## config.mk

```make
export PLATFORM = ihp-sg13g2
export DESIGN_NAME = count_run_arbiter
export DESIGN_NICKNAME = d
export VERILOG_FILES = /design/src/rtl/count_run_arbiter.sv
export SDC_FILE = /design/constraint.sdc
export NUM_CORES = 1
export LEC_CHECK = 0
export ABC_AREA = 1
export BUFFER_PORTS_ARGS = -buffer_cell sg13g2_buf_2
export CELL_PAD_IN_SITES_DETAIL_PLACEMENT = 0
export CELL_PAD_IN_SITES_GLOBAL_PLACEMENT = 2
export CORE_UTILIZATION = 34
export DETAILED_ROUTE_END_ITERATION = 16
export GPL_ROUTABILITY_DRIVEN = 0
export PLACE_DENSITY_LB_ADDON = 0.3
export SLEW_MARGIN = 20
export SYNTH_ARGS = -nofsm -noshare
export SYNTH_HDL_FRONTEND = slang
export SYNTH_SLANG_ARGS = --single-unit
```

## constraint.sdc

```tcl
create_clock -name clk -period 1.5 [get_ports clk]
set_input_delay 0.3 -clock clk [delete_from_list [all_inputs] [get_ports clk]]
set_output_delay 0.3 -clock clk [all_outputs]
set_load 0.05 [all_outputs]
```

## src/rtl/count_run_arbiter.sv

```systemverilog
// Round-robin arbiter/sequencer sharing one up-counter between two requesters.
// Each granted run counts 0..len-1, then pulses done to the winner for one cycle.
module count_run_arbiter #(
  parameter int unsigned WIDTH = 5
) (
  input  logic             clk,
  input  logic             reset,
  input  logic [1:0]       req,
  input  logic [WIDTH-1:0] len0,
  input  logic [WIDTH-1:0] len1,
  output logic [1:0]       gnt,
  output logic [1:0]       done,
  output logic             busy,
  output logic [WIDTH-1:0] cnt,
  output logic             half
);

  typedef enum logic [1:0] {StIdle, StRun, StDone} state_e;

  state_e           state_q, state_d;
  logic             win_q, win_d;
  logic             rr_q, rr_d;
  logic [WIDTH-1:0] len_q, len_d;
  logic [WIDTH-1:0] cnt_q, cnt_d;
  logic [1:0]       gnt_q, gnt_d;
  logic [1:0]       done_q, done_d;
  logic             busy_q, busy_d;
  logic             half_q, half_d;

  logic             pick;
  logic [WIDTH-1:0] pick_len;

  // A lone request wins outright; a tie goes to the requester the rr pointer names.
  always_comb begin
    pick     = (req == 2'b11) ? rr_q : req[1];
    pick_len = pick ? len1 : len0;
  end

  always_comb begin
    state_d = state_q;
    win_d   = win_q;
    rr_d    = rr_q;
    len_d   = len_q;
    cnt_d   = cnt_q;
    gnt_d   = gnt_q;
    done_d  = 2'b00;

    unique case (state_q)
      StIdle: begin
        cnt_d = '0;
        gnt_d = 2'b00;
        if (|req) begin
          win_d = pick;
          len_d = pick_len;
          if (pick_len != '0) begin
            state_d = StRun;
            gnt_d   = pick ? 2'b10 : 2'b01;
          end else begin
            state_d = StDone;
            done_d  = pick ? 2'b10 : 2'b01;
            rr_d    = ~pick;
          end
        end
      end
      StRun: begin
        if (!req[win_q]) begin
          // Abort: no done pulse, but fairness still hands priority over.
          state_d = StIdle;
          gnt_d   = 2'b00;
          cnt_d   = '0;
          rr_d    = ~win_q;
        end else if (cnt_q == len_q - WIDTH'(1)) begin
          state_d = StDone;
          gnt_d   = 2'b00;
          done_d  = win_q ? 2'b10 : 2'b01;
          rr_d    = ~win_q;
        end else begin
          cnt_d = cnt_q + WIDTH'(1);
        end
      end
      StDone: begin
        state_d = StIdle;
        gnt_d   = 2'b00;
        cnt_d   = '0;
      end
      default: begin
        state_d = StIdle;
        gnt_d   = 2'b00;
        cnt_d   = '0;
      end
    endcase

    busy_d = (state_d != StIdle);
    half_d = (state_d == StRun) && (cnt_d >= (len_d >> 1));
  end

  always_ff @(posedge clk) begin
    if (!reset) begin
      state_q <= StIdle;
      win_q   <= 1'b0;
      rr_q    <= 1'b0;
      len_q   <= '0;
      cnt_q   <= '0;
      gnt_q   <= 2'b00;
      done_q  <= 2'b00;
      busy_q  <= 1'b0;
      half_q  <= 1'b0;
    end else begin
      state_q <= state_d;
      win_q   <= win_d;
      rr_q    <= rr_d;
      len_q   <= len_d;
      cnt_q   <= cnt_d;
      gnt_q   <= gnt_d;
      done_q  <= done_d;
      busy_q  <= busy_d;
      half_q  <= half_d;
    end
  end

  assign gnt  = gnt_q;
  assign done = done_q;
  assign busy = busy_q;
  assign cnt  = cnt_q;
  assign half = half_q;

  a_gnt_onehot0 : assert property (@(posedge clk) disable iff (!reset) $onehot0(gnt));
  a_done_no_gnt : assert property (@(posedge clk) disable iff (!reset) !((|done) && (|gnt)));

endmodule

```

Word level (Yosys, flattened, before mapping)
Cells that the tools add are included.
{"block": "word_totals", "out_inout_bits": 11, "register_bits": 20, "rom_bits": 0, "mem_bits_rw": 0, "latchBits": 0, "wordCells": 62, "memories": 0, "inputBits": 14}
{"block": "classes", "bitwise": 2, "eq_ne": 7, "div_mod_pow": 0, "n_addsub": 2, "n_lt_le_gt_ge": 2, "shifts": 0, "n_mul": 0, "n_reduce_logical": 8, "muxes": 31}
{"cell": "$mux 5", "count": 6}
{"cell": "$mux 2", "count": 14}
{"cell": "$pmux 2 s2", "count": 3}
{"cell": "$mux 1", "count": 7}
{"cell": "$add 5x1->5 const B", "count": 1}
{"cell": "$eq 5x5->1", "count": 1}
{"cell": "$ge 5x4->1", "count": 1}
{"cell": "$reduce_bool 5->1", "count": 1}
{"cell": "$sub 5x1->5 const B", "count": 1}
{"cell": "$eq 2x1->1 const B", "count": 2}
{"cell": "$ne 2x2->1 const B", "count": 2}
{"cell": "$reduce_and 4->1", "count": 1}
{"cell": "$reduce_bool 2->1", "count": 2}
{"cell": "$ne 3x3->1 const B", "count": 1}
{"cell": "$eq 2x2->1 const B", "count": 1}
{"cell": "$logic_not 2->1", "count": 1}
{"cell": "$lt 1x2->1 const B", "count": 1}
{"cell": "$not 1->1", "count": 2}
{"cell": "$pmux 1 s2", "count": 1}
{"cell": "$reduce_and 2->1", "count": 1}
{"cell": "$reduce_or 2->1", "count": 1}
{"cell": "$logic_and 1x1->1", "count": 1}

Logic depth before layout (Yosys ltp)
Gate-level depths: netlist of run 1.
{"block": "depth", "word_depth": 9, "mapped_depth": 15, "ltp_nobuf": 15}

Least setup slack after synthesis of run 1
Ideal clock, no wire load.
{"block": "synth_timing", "path_type": "register to register", "from": "reg cnt_q[4], in the netlist cnt[4]", "to": "reg half_q, in the netlist half", "setup_ns": 0.125, "setup_slack_ns": 0.108, "n_path_buf": 0, "period_less_slack_ns": 1.392, "stages_incl_launch_ff": 13, "arrival_ns": 1.267, "required_ns": 1.375, "path_cell_list": "dfrbpq_1 > xnor2_1 > nand2_1 > nand2_1 > nand2_1 > nand2_2 > nor2_2 > nor3_2 > nand3_1 > nor2b_1 > nor3_2 > nor2_1 > a21oi_1"}
{"block": "synth_via", "elab_chain_cells": 6, "elab_cells_between_ends": 11, "cone_classes": "1 x add/sub; 1 x order compare; 2 x eq/ne; 6 x mux; 1 x reduce/logical"}
{"item": "start: declaration", "line": "24", "source": "logic [WIDTH-1:0] cnt_q, cnt_d;"}
{"item": "start signal: assignment", "line": "113", "source": "cnt_q <= cnt_d;"}
{"item": "$add 5x1->5 or $eq 5x5->1 (tied branches)", "line": "78, 72"}
{"item": "$mux 5 or $mux 2 (tied branches)", "line": "72", "source": "end else if (cnt_q == len_q - WIDTH'(1)) begin"}
{"item": "$mux 5 or $mux 2 (tied branches)", "line": "66", "source": "if (!req[win_q]) begin"}
{"item": "$mux 5 or $pmux 2 s2 (tied branches)", "line": "48", "source": "unique case (state_q)"}
{"item": "$ge 5x4->1 or $eq 2x1->1 (tied branches)", "line": "94", "source": "half_d = (state_d == StRun) && (cnt_d >= (len_d >> 1));"}
{"item": "$logic_and 1x1->1 (*)", "line": "94"}
{"item": "end signal: assignment", "line": "117", "source": "half_q <= half_d;"}
{"item": "end: declaration", "line": "28", "source": "logic half_q, half_d;"}
Every way passes the cells marked *; elsewhere a longest branch is shown, timed or not.
A chain may end at the register's enable or synchronous reset.

Worst setup path in the final report of run 1
Same ends and word-level chain as after synthesis.

==> results.yml, run 1 <==
clocking:
  cts_htree_levels: 2
  clock_latency_ns: 0.19
  cts_made_buffers: 5
  numClockSinks: 20
  cts_root_buffer: "buf_4"
  clk_pin_slew_ns: 0.04
  cts_tree: "built"
  clockBufferDepth: 2
drt:
  totalWireLength_um: 4377
  wl_per_cell_um: 18.87
  vias: 1130
  avgViaCountPerCell: 4.871
  metal4_length_um: 38
  ant_nets: 0
  dr.pass1.iters: 4
  drcViolationCount: 0
  metal3_wirelength_um: 1989
  drtIter0Drc: 28
  wl_metal2_um: 2350
place:
  pre_cts_ws_ns: -0.003234
  port_buffers: 24
  hpwl_um: 3502
sta:
  finalHoldViolCount: 0
  drv_slew: 0
  fmax_mhz: 701.6
  setup_ws_ns: 0.07461
  fin_hold_ws_ns: 0.2943
  tightest_slew_ns: 0.1568
  finalCriticalPeriod_ns: 1.425
  period_share_pct: 95.03
  relSlewSlack_pct: 93.75
  setup_violations: 0
  fanout_violations: 0
  rsz0062_at_grt: "yes"
  finClkSkew_ns: 0.004881
floorplanning:
  die-area_um2: 13510
  fp.dieH_um: 116.2
  ioPinCount: 25
  nWellTaps: 0
  start_util_pct: 35.06
  die_w_um: 116.2
  core_area_um2: 6401
  rows: 21
finish:
  antennaDiodeCount: 0
  area_growth_pct: 23.93
  multi_input_area_um2: 1103
  fin_util_pct: 43.45
  drive_gt1_share_pct: 21.55
  num-nets-final: 248
  fillers: 440
  regArea_um2: 985.2
setup_path:
  critPathMaxStageDelay_ns: 0.21
  cp_common_cell: "nand2_1"
  crit_chain: "xnor2_1 > nand2_1 > nand2_1 > nand2_1 > nand2_2 > nor2_2 > nor3_2 > nand2_1 > nand2_1 > nand3_1 > nor2_1 > nor2_1 > a21oi_1"
  critPathCaptureType: "flip-flop"
  cp_slowest_cell: "dfrbpq_2"
  cp.required_ns: 1.56
  crit_buf_inv: 0
  worstPathMaxFanout: 4
  arrival_ns: 1.49
  worstSetupStartpointType: "flip-flop"
  critPathKind: "reg -> reg"
  crit_family: "simple AND/OR/NAND/NOR gates"
outcome:
  status: "finished clean"
global_routing:
  grt_max_degree: 9
  grt_usage_pct: 4.510
  grt_pass1_vias: 1159
  grt_pass1_wl_um: 6732
  antenna_found_initial: 0
  grt-ovfl-total: 0
pwr:
  p_per_area_nw_per_um2: 446.9
  p_sw_w: 0.0002706
  swShare_pct: 21.77
  power_frac_seq_pct: 62.9
  ir_drop_mv: 4.228
  power_frac_comb_pct: 18.0
  finalPower_w: 0.001243
  power.share.clock_pct: 19.1
  p_int_w: 0.0009722
  leakagePower_nw: 229.0
synth:
  synth_seq_area_share_pct: 43.65
  yosys.area.top_type_share_pct: 43.65
  synth_cell_type_count: 25
  yosysTopAreaCell: "dfrbpq_1"
  synth-seq-cells: 20
  synth_area_per_cell_um2: 13.20
  ys_top_cells_by_count: "36 x nand2_1, 25 x nor2_1, 21 x inv_1"
  synth_area_um2: 2244
  synth.most_common_cell: "nand2_1"
  synthFlopType: "dfrbpq_1"
  synthTopCellsByArea: "dfrbpq_1 44%, nand2_1 12%, nor2_1 8.1%"
  yosysWarnings: 1
  synthCells: 170
hold_path:
  hold_path_class: "reg -> reg"
run:
  maxCapViolCount: 0
==> registers in the layout (all words and copies together) (netlist names) <==
register / count
busy: 1
cnt: 5
done: 2
gnt: 2
half: 1
len_q: 5
rr_q: 1
state_q: 2
win_q: 1
==> layout by cell type, fill, tap and decap left out <==
cell type  instances
nor3_1             4
buf_4              5
nand2_2            4
a21oi_1           14
buf_2             25
nand3_1            5
nor2_1            25
nor2b_2            1
buf_1             15
dfrbpq_1          17
inv_4              1
nor2_2             2
inv_1             21
o21ai_1           13
and2_1             1
inv_2              2
nand2_1           35
tiehi             20
mux2_2             1
a21o_1             1
a21oi_2            1
nor2b_1            3
nor4_2             1
nor3_2             3
xnor2_1            4
nand2b_1           4
dfrbpq_2           3
nand2b_2           1
==> area by class of cell <==
type                    instances  share of cell area (%)
multi-input cells             123                   39.66
flip-flops and latches         20                   35.42
repair buffers                 40                   12.07
tie cells                      20                   5.219
inverters                      24                   5.023
clock buffers                   5                   2.609
==> per-stage QoR <==
step	cells	instance area, um2	TNS (ns)
4_1_cts	227	2732	0
6_report	232	2781	0
3_3_place_gp	222	2660	0
2_1_floorplan	189	2382	0
3_5_place_dp	222	2660	-0.003234
5_1_grt	232	2781	-0.1334
==> tightest hold or removal path: stages (launching register included) <==
cell	delay (ns)
dfrbpq_1	0.19
inv_1	0.03
a21oi_1	0.05
==> worst paths after layout <==
| path | cells after the start | slack, ns | startpoint | end |
|---|---|---|---|---|
| setup / recovery | 13 | 0.07 | cnt[4]$_SDFF_PN0_ | half$_SDFF_PN0_ |
| hold / removal | 2 | 0.29 | rr_q$_SDFFE_PN0P_ | rr_q$_SDFFE_PN0P_ |
| setup reg to reg | 13 | 0.07 | cnt[4]$_SDFF_PN0_ | half$_SDFF_PN0_ |
| hold reg to reg | 2 | 0.29 | rr_q$_SDFFE_PN0P_ | rr_q$_SDFFE_PN0P_ |
==> power by group through the flow <==
stage | sequential, W | clock (W) | combinational, W
finish | 0.000782 | 0.000238 | 0.000223
global route | 0.000785 | 0.000271 | 0.000252
CTS | 0.000780 | 0.000250 | 0.000220
detailed placement | 0.000789 | 0 | 0.000219
global placement | 0.000789 | 0 | 0.000219
floorplan | 0.000805 | 0 | 0.000139
==> per-layer routing <==
layer   part of all wire [%]  up-vias  track usage (%)
Metal1                     -      660                -
Metal2                    54      463            10.47
Metal3                    45        7            7.880
Metal4                  0.87        0                0
Metal5                     0        -                0
==> cells by family after synthesis <==
group / synth area share, %
DFF: 43.65
and+or+nand+nor: 33.23
xor gates and xnor gates: 2.587
buffers and inverters: 7.195
other: 0.3234
muxes: 0.8892
AOI/OAI and AO/OA: 12.13
==> what timing repair did <==
item | 4_1_cts | 5_1_grt
gates resized for setup | 0 | 5
setup endpoints to repair | 0 | 3
hold buffers | 0 | 0
setup buffers | 0 | 5
No activity file was read; power rests on OpenSTA's default activity.
==> run 2: changes to the inputs <==
--- a/config.mk
+++ b/config.mk
@@ -9,7 +9,7 @@
 export BUFFER_PORTS_ARGS = -buffer_cell sg13g2_buf_2
 export CELL_PAD_IN_SITES_DETAIL_PLACEMENT = 0
 export CELL_PAD_IN_SITES_GLOBAL_PLACEMENT = 2
-export CORE_UTILIZATION = 34
+export CORE_UTILIZATION = 30
 export DETAILED_ROUTE_END_ITERATION = 16
 export GPL_ROUTABILITY_DRIVEN = 0
 export PLACE_DENSITY_LB_ADDON = 0.3
==> run 2 against run 1 <==
  * Critical path depth unchanged
  * Highest routed layer unchanged
  * Flip-flop and latch count unchanged
  * Via count increased by 4.5%
  * Global-route usage decreased by 0.27 points
  * Clock skew about the same
  * Largest power group unchanged
  * First-iteration DRC count increased by 3.6%
  * Clock-buffer cell count unchanged
==> results.yml, run 2 (synthesized netlist as in run 1, its figures left out) <==
outcome:
  status: "finished clean"
setup_path:
  cp_common_cell: "nand2_2"
  reg2reg_depth: 13
  critPathKind: "reg -> reg"
  arrival_ns: 1.49
  crit_chain: "nor3_2 > buf_1 > nand2_2 > nand2_2 > nand2_2 > nor2_2 > nor3_2 > nand3_1 > buf_2 > nand3_1 > a21oi_1 > nand2_1 > a21oi_2"
  worstSetupStartpointType: "flip-flop"
  critPathCaptureType: "flip-flop"
  crit_family: "simple AND/OR/NAND/NOR gates"
  cp_slowest_cell: "dfrbpq_2"
  worstPathMaxFanout: 4
  critPathMaxStageDelay_ns: 0.21
  rrSetupSlack_ns: 0.08
  cp.required_ns: 1.57
  path_depth: 13
  crit_buf_inv: 2
global_routing:
  antenna_found_initial: 0
  grt_usage_pct: 4.243
  use_metal3_pct: 6.495
  grt_pass1_vias: 1190
  grt-ovfl-total: 0
  grtUsagemetal2_pct: 11.02
  top_usage_layer: "Metal2"
  grt_max_degree: 8
  grt_pass1_wl_um: 6840
  metal4_usage_pct: 0
sta:
  drv_slew: 0
  tightest_slew_ns: 0.1735
  rsz0062_at_grt: "yes"
  period_share_pct: 94.84
  setup_tns_ns: 0
  fanout_violations: 0
  finalCriticalPeriod_ns: 1.423
  finClkSkew_ns: 0.005337
  relSlewSlack_pct: 93.08
  setup_violations: 0
  finalHoldViolCount: 0
  fmax_mhz: 702.9
finish:
  num-nets-final: 255
  area_growth_pct: 27.40
  drive_gt1_share_pct: 24.27
  final_common_cell: "nand2_1"
  antennaDiodeCount: 0
  finish.instance_area_um2: 2859
  final_cell_mix: "32 x nand2_1, 25 x nor2_1, 25 x buf_2"
clocking:
  cts_made_buffers: 5
  numClockSinks: 20
  clock_latency_ns: 0.19
  cts_htree_levels: 2
  cts_tree: "built"
  cts_root_buffer: "buf_4"
  clockBufferDepth: 2
  postCtsHoldBufs: 0
  clk_pin_slew_ns: 0.04
floorplanning:
  start_util_pct: 31.41
  rows: 22
  die_w_um: 121.5
  ioPinCount: 25
  die-area_um2: 14760
  core_area_um2: 7145
  fp.dieH_um: 121.5
  nWellTaps: 0
place:
  post_dp_cell_area_um2: 2680
  port_buffers: 24
  hpwl_um: 3510
pwr:
  p_int_w: 0.0009771
  ir_drop_mv: 2.787
  power.share.clock_pct: 19.1
  power_frac_comb_pct: 18.6
  power_frac_seq_pct: 62.3
  leakagePower_nw: 270.7
  swShare_pct: 22.28
  p_sw_w: 0.0002802
  p_per_area_nw_per_um2: 439.8
drt:
  avgViaCountPerCell: 4.941
  ant_nets: 0
  drtIter0Drc: 29
  totalWireLength_um: 4384
  vias: 1181
  dr.pass1.iters: 4
  drcViolationCount: 0
  wl_per_cell_um: 18.34
run:
  maxCapViolCount: 0
hold_path:
  holdPathStages: 2
  hold_path_class: "reg -> reg"
run 2: repair_timing:
action                     CTS  global route
setup endpoints to repair    0             2
setup buffers                0             9
resized for setup            0            14
run 2: power groups by stage:
stage / clock (W) / combinational, W / sequential [W]
2_1_floorplan: 0 / 0.000139 / 0.000805
3_3_place_gp: 0 / 0.000220 / 0.000789
3_5_place_dp: 0 / 0.000221 / 0.000790
4_1_cts: 0.000252 / 0.000223 / 0.000781
5_1_grt: 0.000278 / 0.000262 / 0.000786
6_report: 0.000241 / 0.000234 / 0.000783
run 2: worst reg2reg max path, delay by kind of cell (launching register included):
family,cells,stage delay [ns]
flops,1,0.21
simple gates,9,0.71
compound gates,2,0.17
buf+inv,2,0.21
run 2: final timing paths:
kind	startpoint	endpoint
setup / recovery	len_q[0]$_SDFFE_PN0P_	half$_SDFF_PN0_
hold reg to reg	rr_q$_SDFFE_PN0P_	rr_q$_SDFFE_PN0P_
hold / removal	rr_q$_SDFFE_PN0P_	rr_q$_SDFFE_PN0P_
setup reg to reg	len_q[0]$_SDFFE_PN0P_	half$_SDFF_PN0_
run 2: metrics by stage:
| stage | hold WS, ns | cells | worst slack [ns] | utilization (%) | total power, W |
|---|---|---|---|---|---|
| floorplan | 0.2662 | 189 | 0.1085 | - | 0.0009437 |
| global placement | 0.2772 | 225 | 0.02919 | 37.51 | 0.001009 |
| detailed placement | 0.2833 | 225 | -0.01993 | 37.51 | 0.001011 |
| CTS | 0.2963 | 230 | 0.07069 | 38.52 | 0.001256 |
| global route | 0.3250 | 239 | -0.06278 | 40.02 | 0.001325 |
| finish | 0.2903 | 239 | 0.07740 | 40.02 | 0.001258 |
run 2: per-layer routing:
metal	share of wire, %	wire, um
Metal5	0	0
Metal4	1.9	82
Metal3	39	1688
Metal2	60	2613
run 2: area by class of cell:
| cell class | instances | area (um2) |
|---|---|---|
| clock buffer | 5 | 72.58 |
| fill | 497 | 4286 |
| inverter | 24 | 141.5 |
| multi-input combinational | 123 | 1127 |
| sequential | 20 | 987.0 |
| tie | 20 | 145.2 |
| timing repair buffer | 47 | 386.5 |
